<file path="config.mk">
export PLATFORM = asap7
export DESIGN_NAME = spi_txn_arbiter
export DESIGN_NICKNAME = d
export VERILOG_FILES = /design/src/rtl/spi_txn_arbiter.sv
export SDC_FILE = /design/constraint.sdc
export NUM_CORES = 1
export LEC_CHECK = 0
export BUFFER_PORTS_ARGS = -buffer_cell BUFx2_ASAP7_75t_R
export CORE_ASPECT_RATIO = 1.75
export CORE_MARGIN = 1
export CORE_UTILIZATION = 50
export CORNER = TC
export DETAILED_ROUTE_END_ITERATION = 10
export GPL_TIMING_DRIVEN = 0
export PLACE_DENSITY = 0.78
export SYNTH_ARGS = -nofsm -noshare
export SYNTH_HDL_FRONTEND = slang
export SYNTH_SLANG_ARGS = --single-unit
</file>
<file path="constraint.sdc">
# times in ps, capacitances in fF
create_clock -name clk -period 390 [get_ports clk]
set_input_delay 39 -clock clk [delete_from_list [all_inputs] [get_ports clk]]
set_output_delay 39 -clock clk [all_outputs]
set_load 5 [all_outputs]
</file>
<file path="src/rtl/spi_txn_arbiter.sv">
// rtl/spi_txn_arbiter.sv - round-robin arbiter sharing one SPI master among NREQ requesters
// Requester i always addresses slave i; a watchdog aborts frames whose done never arrives.
module spi_txn_arbiter #(
  parameter int NREQ    = 4,
  parameter int TIMEOUT = 1024
) (
  input  logic                clk,
  input  logic                rst,
  input  logic [NREQ-1:0]     req,
  input  logic [16*NREQ-1:0]  req_data,
  input  logic [2*NREQ-1:0]   req_mode,
  output logic [NREQ-1:0]     gnt,
  output logic                rsp_valid,
  output logic [1:0]          rsp_id,
  output logic [15:0]         rsp_data,
  output logic                rsp_err,
  output logic                busy,
  output logic                m_start,
  output logic [15:0]         m_din,
  output logic [1:0]          m_mode,
  output logic [1:0]          m_slave_sel,
  input  logic                m_done,
  input  logic [15:0]         m_dout
);

  localparam int CW = (TIMEOUT > 2) ? $clog2(TIMEOUT) : 1;

  typedef enum logic [1:0] {S_IDLE, S_GRANT, S_WAIT, S_RESP} state_t;

  state_t          state;
  state_t          state_nxt;
  logic [1:0]      ptr;
  logic [1:0]      win;
  logic [1:0]      idx;
  logic            win_found;
  logic [CW-1:0]   wd_cnt;
  logic            wd_expired;

  // Search starts just past the last winner, so the previous grantee is considered last.
  always_comb begin
    win       = ptr;
    win_found = 1'b0;
    idx       = '0;
    for (int k = 1; k <= NREQ; k++) begin
      idx = 2'((int'(ptr) + k) % NREQ);
      if (!win_found && req[idx]) begin
        win       = idx;
        win_found = 1'b1;
      end
    end
  end

  // wd_cnt holds the number of WAIT cycles already spent before the current one.
  assign wd_expired = (wd_cnt == CW'(TIMEOUT - 2));

  always_ff @(posedge clk) begin
    if (rst) begin
      state <= S_IDLE;
    end else begin
      state <= state_nxt;
    end
  end

  always_comb begin
    state_nxt = state;
    case (state)
      S_IDLE:  if (win_found) state_nxt = S_GRANT;
      S_GRANT: state_nxt = S_WAIT;
      S_WAIT:  if (m_done || wd_expired) state_nxt = S_RESP;
      S_RESP:  state_nxt = S_IDLE;
      default: state_nxt = S_IDLE;
    endcase
  end

  always_comb begin
    gnt       = '0;
    m_start   = 1'b0;
    rsp_valid = 1'b0;
    busy      = (state != S_IDLE);
    case (state)
      S_GRANT: begin
        gnt     = NREQ'(1) << m_slave_sel;
        m_start = 1'b1;
      end
      S_RESP:  rsp_valid = 1'b1;
      default: ;
    endcase
  end

  // The master word is captured on entry to GRANT so it is already valid alongside m_start.
  always_ff @(posedge clk) begin
    if (rst) begin
      ptr         <= 2'(NREQ - 1);
      wd_cnt      <= '0;
      m_din       <= '0;
      m_mode      <= '0;
      m_slave_sel <= '0;
      rsp_id      <= '0;
      rsp_data    <= '0;
      rsp_err     <= 1'b0;
    end else begin
      case (state)
        S_IDLE: begin
          if (win_found) begin
            ptr         <= win;
            m_slave_sel <= win;
            m_din       <= req_data[16*int'(win) +: 16];
            m_mode      <= req_mode[2*int'(win) +: 2];
          end
        end
        S_GRANT: wd_cnt <= '0;
        S_WAIT: begin
          if (m_done) begin
            rsp_id   <= m_slave_sel;
            rsp_data <= m_dout;
            rsp_err  <= 1'b0;
          end else if (wd_expired) begin
            rsp_id   <= m_slave_sel;
            rsp_data <= '0;
            rsp_err  <= 1'b1;
          end else begin
            wd_cnt <= wd_cnt + CW'(1);
          end
        end
        default: ;
      endcase
    end
  end

endmodule

</file>
==> results of run 1 <==
## through the flow
stage | util [%] | instances | setup slack (ps) | instance area [um2] | hold WS, ps
after CTS | 63.8 | 705 | 73.1 | 72.6 | 15.2
after floorplan | - | 455 | 98.0 | 58.5 | 56.5
after global routing | 63.8 | 705 | 63.0 | 72.6 | 15.3
after detailed placement | 63.0 | 697 | 86.8 | 71.6 | 60.6
after global placement | 63.0 | 697 | 92.0 | 71.6 | 58.7
final | 63.8 | 705 | 74.9 | 72.6 | 17.0
## power breakdown
group | total [mW] | internal [mW] | switching [mW]
sequential | 0.197 | 0.190 | 0.00696
combinational | 0.247 | 0.110 | 0.137
clock | 0.0923 | 0.0434 | 0.0489
## metal layers
metal	GRT usage, %	vias to the layer above	share of wire [%]
M7	0	-	0
M6	0	0	0
M5	4.94	0	7.8
M4	2.69	90	7.9
M3	23.2	253	54
M2	16.8	2461	30
M1	-	1947	-
## synthesized netlist by cell type, types with 7 or more instances
cell type  count  area (um2)
NAND2x1        9       0.787
AND3x1        11       0.962
OR3x1          7       0.612
AND2x2        76        6.65
AO221x1       19        2.77
AO222x2       18        3.15
BUFx3          8       0.700
DFFHQNx1      53        15.5
NOR2x1         9       0.787
AOI221x1      19        3.88
INVx1         70        3.06
AO32x1        16        1.87
OA21x2        20        2.04
OR4x1         10        1.02
AO31x2        18        4.20
BUFx2         29        2.11
AO22x1        18        2.36
## sequential cells by signal (all words and copies together) (netlist names)
register / cells
m_slave_sel: 2
m_din: 16
wd_cnt: 10
state: 2
rsp_data: 16
rsp_id: 2
rsp_err: 1
m_mode: 2
ptr: 2
## final cells by class
cell class	count	area, um2	share of cell area, %
Sequential cell	53	15.5	21.3
Tap cell	104	3.03	4.18
Clock buffer	8	0.948	1.31
Timing Repair Buffer	138	10.1	13.9
Buffer	46	4.33	5.97
Multi-Input combinational cell	285	35.6	49.1
Inverter	71	3.13	4.32
## worst min-delay path by stage
stage | from | depth (start not counted) | slack, ps | end
4_1_cts | rst | 3 | 15 | wd_cnt[2]
3_3_place_gp | rsp_err | 1 | 59 | rsp_err
6_report | rst | 3 | 17 | wd_cnt[2]
3_5_place_dp | rsp_err | 1 | 61 | rsp_err
2_1_floorplan | rsp_err | 1 | 56 | rsp_err
5_1_grt | m_dout[8] | 3 | 15 | rsp_data[8]
## critical path, cell delays in order, from the launching register on
cell and delay, ps:
DFFHQNx1 52, BUFx3 29, INVx1 15, AND2x2 25
BUFx2 37, AND3x1 30, BUFx2 28
## kinds of logic (layout without fill, tap and decap cells)
family	Yosys count	in the layout	synth area share (%)
AO/OA/AOI/OAI	148	148	38.8
XOR/XNOR	1	1	0.274
buffers and inverters	117	263	12.8
flip-flops	53	53	26.4
AND/OR/NAND/NOR	136	136	21.7
==> flow_summary.toml, run 1 <==
[floorplanning]
initial_core_util_pct = 51.5
die_x_um = 10.2
core-area_um2 = 114
die_area_um2 = 166
rows = 52
io_pins = 141
chipHeight_um = 16.3

[clock_tree]
cts_resized = 0
root_buffer = "BUFx4"
cts_hold_buf = 0
cts_buffer_depth = 2
h-tree-depth = 2
cts.sinks = 53
cts_buffers = 5
cts_tree = "done"
cts.clk_slew.worst_paths_ps = 28
clock_latency_ps = 58
post-cts-setup-buffers = 0

[setup_path]
crit_path_start = "state[0]"
arrival_ps = 276
startpoint_type = "register"
cp-end-kind = "output pin"
critical_path.endpoint = "gnt[0]"
r2r_start = "wd_cnt[1]"
reg2reg_depth = 5
critical_path_class = "reg2out"
r2r_setup_slack_ps = 83
r2r-end = "wd_cnt[9]"
critPathRequiredTime_ps = 351
crit_fanout = 10

[yosys]
syn_nets = 550
yosys.cell_types.count = 36
avgSynthCellArea_um2 = 0.129
synth-async-reset-ratio_pct = 0
seq_area_frac_synth_pct = 26.4
ys_warn_count = 1
synth_area_um2 = 58.5
ys_ff_latch = 53
synth-main-ff-cell = "DFFHQNx1"
synth_cells = 455

[power_and_ir_drop]
ir_drop_uv = 2230
leakage_nw = 60.8
power_mw = 0.536
power_density_nw_per_um2 = 7390

[sta]
setup_violations = 0
post-route-period-util_pct = 80.8
report.final.slew_viol_count = 0
fmax_mhz = 3170
min_period_ps = 315
worst_pin_slew_ps = 65.6
finalHoldViolCount = 0
fin_worst_skew_ps = 3.78
rsz0062_at_grt = "no"
tns_ps = 0
relSlewSlack_pct = 79.5

[cells_and_area]
nets = 695
nFillCells = 651
mostFrequentLayoutCells = "167 x BUFx2, 76 x AND2x2, 70 x INVx1"
area_delta_synth_final_pct = 24.0
layout-drive-gt1-share_pct = 56.2
final_common_cell = "BUFx2"
num_antenna_cells = 0

[detailed_routing]
wl_m3_um = 718
route.m4.wl_um = 105
first_pass_iters = 4
drcViolationCount = 0
wire_per_inst_um = 1.88
dr_total_vias = 4751
drt_iter0_markers = 113
wirelength_um = 1320
vias_per_cell = 6.74
routedLengthm2_um = 396
drtAntennaViolNets = 0

[min_path]
hold_path.class = "in2reg"

[placement]
gp_congestion = 0.568
port_buffers = 138
dp_hpwl_um = 1150

[grt]
grt_pass1_wl_um = 2140
grtUsageTotal_pct = 9.93
grt_pass1_vias = 4772
grt_max_degree = 16
grt_overflow = 0

[outcome]
status = "completed"

[flow_run]
maxCapViolCount = 0
Note: power is estimated with default switching activity, not from simulation.
==> run 2, diff against run 1 <==
--- a/config.mk
+++ b/config.mk
@@ -8,11 +8,11 @@
 export BUFFER_PORTS_ARGS = -buffer_cell BUFx2_ASAP7_75t_R
 export CORE_ASPECT_RATIO = 1.75
 export CORE_MARGIN = 1
-export CORE_UTILIZATION = 50
+export CORE_UTILIZATION = 48
 export CORNER = TC
 export DETAILED_ROUTE_END_ITERATION = 10
 export GPL_TIMING_DRIVEN = 0
-export PLACE_DENSITY = 0.78
+export PLACE_DENSITY = 0.79
 export SYNTH_ARGS = -nofsm -noshare
 export SYNTH_HDL_FRONTEND = slang
 export SYNTH_SLANG_ARGS = --single-unit
==> constraint.sdc (replaced) <==
# times in ps, capacitances in fF
create_clock -name clk -period 288 [get_ports clk]
set_input_delay 28.8 -clock clk [delete_from_list [all_inputs] [get_ports clk]]
set_output_delay 28.8 -clock clk [all_outputs]
set_load 5 [all_outputs]
==> flow_summary.toml, run 2 (synthesis results as in run 1) <==
[power_and_ir_drop]
power_mw = 0.739
pwr-share-seq_pct = 36.0
power_density_nw_per_um2 = 9950
power_frac_comb_pct = 47.2
power_frac_clock_pct = 16.8
swShare_pct = 35.4
internal_power_mw = 0.477
p_sw_mw = 0.262
leakage_nw = 64.1
ir_drop_uv = 3060

[floorplanning]
die_area_um2 = 172
rows = 53
core-area_um2 = 119
initial_core_util_pct = 49.2
io_pins = 141
chipHeight_um = 16.6
die_x_um = 10.3

[setup_path]
path_buf_inv = 4
cp_common_cell = "BUFx6f"
r2r_setup_slack_ps = 5
reg2reg_depth = 8
r2r_start = "ptr[0]"
crit_fanout = 10
worst_path_largest_cell_delay_ps = 70
crit_chain = "BUFx3 -> INVx1 -> AO22x2 -> BUFx6f -> BUFx6f -> AO222x2 -> OA21x2 -> AO221x1"
arrival_ps = 340
critPathSlowestCell = "DFFHQNx1"
r2r-end = "m_din[10]"
cp-end-kind = "register"
cpLargestDelayFamily = "compound AO/OA/AOI/OAI gates"
startpoint_type = "register"
critPathRequiredTime_ps = 344
critical_path_class = "reg2reg"

[outcome]
status = "completed"

[grt]
grt_pass1_vias = 4870
grt_max_degree = 16
grt_pass1_wl_um = 2160
grt_overflow = 0
grtUsageTotal_pct = 9.40

[placement]
dp_hpwl_um = 1120
placed_area_um2 = 71.7
port_buffers = 138
gp_congestion = 0.553
place_inst = 699

[cells_and_area]
layout-drive-gt1-share_pct = 57.5
instances_no_fill = 720
fin_util_pct = 62.4
design_area_um2 = 74.3
mostFrequentLayoutCells = "158 x BUFx2, 75 x AND2x2, 70 x INVx1"
num_antenna_cells = 0
area_delta_synth_final_pct = 26.8
final_common_cell = "BUFx2"
nets = 708
reg.largest.list = "m_din (16), rsp_data (16), wd_cnt (10)"

[detailed_routing]
routedLengthm2_um = 415
route.m4.wl_um = 98
drt_iter0_markers = 101
drcViolationCount = 0
wire_per_inst_um = 1.84
wirelength_um = 1320
dr_total_vias = 4774
first_pass_iters = 4
vias_per_cell = 6.63
drtAntennaViolNets = 0
wl_m3_um = 725

[sta]
min_period_ps = 283
worst_pin_slew_ps = 64.6
fin_worst_skew_ps = 4.03
report.final.slew_viol_count = 0
post-route-period-util_pct = 98.4
fmax_mhz = 3530
finalHoldViolCount = 0
setup_violations = 0
rsz0062_at_grt = "no"
relSlewSlack_pct = 79.8

[min_path]
hold_path.class = "in2reg"
min_from = "rst"
hold_depth = 3
min_to = "wd_cnt[2]"

[clock_tree]
cts_tree = "done"
cts_buffers = 5
clock_latency_ps = 59
root_buffer = "BUFx4"
cts_buffer_depth = 2
cts_hold_buf = 0
h-tree-depth = 2
cts.clk_slew.worst_paths_ps = 27
cts.sinks = 53

[flow_run]
maxCapViolCount = 0
run 2: through the flow:
stage	hold slack, ps	TNS [ps]	setup slack [ps]
2_1_floorplan	56.5	0	0.481
3_3_place_gp	59.0	-10.3	-10.3
3_5_place_dp	59.3	-8.94	-8.54
4_1_cts	4.61	0	0.481
5_1_grt	4.74	0	0.871
6_report	6.78	0	4.54
run 2: worst min-delay path: stages:
cell and delay [ps]:
BUFx2 23, OR4x1 21, NAND3x1 8
run 2: final cells by class:
type,instances,area [um2]
multi-input combinational,285,35.7
timing repair buffer,151,11.3
buffer,46,4.61
tap,106,3.09
fill,650,44.7
sequential,53,15.5
clock buffer,8,0.948
inverter,71,3.13
run 2: worst max-delay path by stage:
stage,start,to,depth (start not counted)
2_1_floorplan,wd_cnt[1],wd_cnt[9],5
5_1_grt,ptr[0],m_din[10],8
3_3_place_gp,wd_cnt[1],wd_cnt[9],5
4_1_cts,state[0],gnt[2],6
6_report,ptr[0],m_din[10],8
3_5_place_dp,wd_cnt[1],wd_cnt[9],5
run 2: power by group through the flow:
stage          Clock [mW]  Sequential [mW]  Combinational [mW]
5_1_grt             0.132            0.267               0.363
2_1_floorplan           0            0.275               0.258
6_report            0.124            0.266               0.349
3_3_place_gp            0            0.276               0.331
4_1_cts             0.127            0.266               0.340
3_5_place_dp            0            0.276               0.334
run 2: per-layer routing:
layer,share of wire [%],GRT usage [%],vias to the layer above
M7,0,0,-
M6,0,0,0
M5,6.3,4.26,2
M4,7.4,2.70,80
M3,55,22.0,267
M2,31,16.2,2452
M1,-,-,1973
run 2: what timing repair did:
item,in CTS,in global routing
setup buffers,6,7
endpoints found under the setup margin,15,15
resized for setup,9,9
pin swaps,0,1
endpoints found under the hold margin,0,0
==> run 3, diff against run 2 <==
--- a/config.mk
+++ b/config.mk
@@ -8,11 +8,11 @@
 export BUFFER_PORTS_ARGS = -buffer_cell BUFx2_ASAP7_75t_R
 export CORE_ASPECT_RATIO = 1.75
 export CORE_MARGIN = 1
-export CORE_UTILIZATION = 48
+export CORE_UTILIZATION = 45
 export CORNER = TC
 export DETAILED_ROUTE_END_ITERATION = 10
 export GPL_TIMING_DRIVEN = 0
-export PLACE_DENSITY = 0.79
+export PLACE_DENSITY = 0.75
 export SYNTH_ARGS = -nofsm -noshare
 export SYNTH_HDL_FRONTEND = slang
 export SYNTH_SLANG_ARGS = --single-unit
==> flow_summary.toml, run 3 (synthesis results as in run 1) <==
[outcome]
status = "completed"

[clock_tree]
cts_hold_buf = 0
cts_tree = "done"
cts.clk_slew.worst_paths_ps = 27
cts_buffers = 5
cts.sinks = 53
h-tree-depth = 2
clock_latency_ps = 58
root_buffer = "BUFx4"
cts_buffer_depth = 2

[sta]
rsz0062_at_grt = "no"
fmax_mhz = 3530
report.final.slew_viol_count = 0
timing.hold.ws_ps = 3.77
min_period_ps = 284
relSlewSlack_pct = 79.9
setup_ws_ps = 4.47
post-route-period-util_pct = 98.4
setup_violations = 0
finalHoldViolCount = 0
fin_worst_skew_ps = 3.62
worst_pin_slew_ps = 64.3

[placement]
post-place-ws_ps = -10.8
gp_congestion = 0.560
dp_hpwl_um = 1150
port_buffers = 138
place_inst = 703

[power_and_ir_drop]
power_frac_comb_pct = 48.3
p_sw_mw = 0.261
ir_drop_uv = 3020
swShare_pct = 36.3
internal_power_mw = 0.458
power_frac_clock_pct = 14.7
leakage_nw = 63.6
pwr-share-seq_pct = 37.0
power_density_nw_per_um2 = 9710

[grt]
grt_pass1_vias = 4809
grt_overflow = 0
grt_max_degree = 15
grt_pass1_wl_um = 2150
grtUsageTotal_pct = 9.18

[cells_and_area]
reg.largest.list = "m_din (16), rsp_data (16), wd_cnt (10)"
layout-drive-gt1-share_pct = 57.5
final_common_cell = "BUFx2"
num_antenna_cells = 0
nFillCells = 707
instances_no_fill = 722
mostFrequentLayoutCells = "159 x BUFx2, 76 x AND2x2, 70 x INVx1"
area_delta_synth_final_pct = 26.4
nets = 707

[detailed_routing]
drtAntennaViolNets = 0
wire_per_inst_um = 1.89
dr_total_vias = 4742
drcViolationCount = 0
first_pass_iters = 4
drt_iter0_markers = 118
vias_per_cell = 6.57
wirelength_um = 1360

[floorplanning]
die_x_um = 10.6
core-area_um2 = 128
chipHeight_um = 17.1
initial_core_util_pct = 45.9
rows = 55
io_pins = 141
die_area_um2 = 181

[setup_path]
r2r_setup_slack_ps = 4
startpoint_type = "register"
critical_path_class = "reg2reg"
arrival_ps = 340
critPathRequiredTime_ps = 345
cp-end-kind = "register"
crit_fanout = 10

[min_path]
hold_path.class = "in2reg"

[flow_run]
maxCapViolCount = 0
==> run 3: area by class of cell <==
class	count	area [um2]	area share, %
multi-input cells	285	35.6	48.1
flip-flops and latches	53	15.5	20.9
repair buffers	150	11.3	15.3
plain buffers	46	4.55	6.15
well taps	110	3.21	4.33
inverters	71	3.13	4.24
clock buffers	7	0.700	0.946
==> run 3: power groups by stage <==
| stage | registers, mW | clock network, mW | logic (mW) |
|---|---|---|---|
| after floorplan | 0.275 | 0 | 0.258 |
| after global placement | 0.276 | 0 | 0.332 |
| after detailed placement | 0.276 | 0 | 0.335 |
| after CTS | 0.266 | 0.108 | 0.339 |
| after global routing | 0.267 | 0.113 | 0.362 |
| final | 0.265 | 0.106 | 0.347 |
==> run 3: path summary, 6_finish.rpt <==
| kind | from | to | depth (start not counted) |
|---|---|---|---|
| max | wd_cnt[1] | rsp_data[12] | 7 |
| min | rst | wd_cnt[1] | 3 |
| max reg2reg | wd_cnt[1] | rsp_data[12] | 7 |
| min reg2reg | rsp_err | rsp_err | 1 |
==> run 3: layer usage <==
layer	vias to the layer above	part of all wire, %	routed length, um	track usage, %
M5	0	7.4	101	4.43
M4	86	6.6	90	2.19
M2	2444	30	415	15.1
M3	242	55	753	22.3
M7	-	0	0	0
M6	0	0	0	0
M1	1970	-	-	-
==> run 3: stage by stage <==
stage	total power [mW]	cell area (um2)	TNS (ps)	utilization, %
final	0.718	74.0	0	58.0
after global routing	0.742	74.0	0	58.0
after detailed placement	0.611	71.8	-10.8	56.3
after CTS	0.713	73.1	0	57.4
after global placement	0.608	71.8	-9.75	56.3
after floorplan	0.533	58.5	0	-
==> run 3: what timing repair did <==
item / 4_1_cts / 5_1_grt
pin swaps: 0 / 2
setup buffers: 4 / 8
resized for setup: 10 / 6
setup endpoints to repair: 15 / 16
==> run 3: worst max-delay path, cell delays in order, from the launching register on <==
cell and delay, ps:
DFFHQNx2 65, BUFx3 25, NOR2x1 12, AND5x1 58, OAI21x1 22, BUFx2 39
AO32x1 39, AND2x2 20
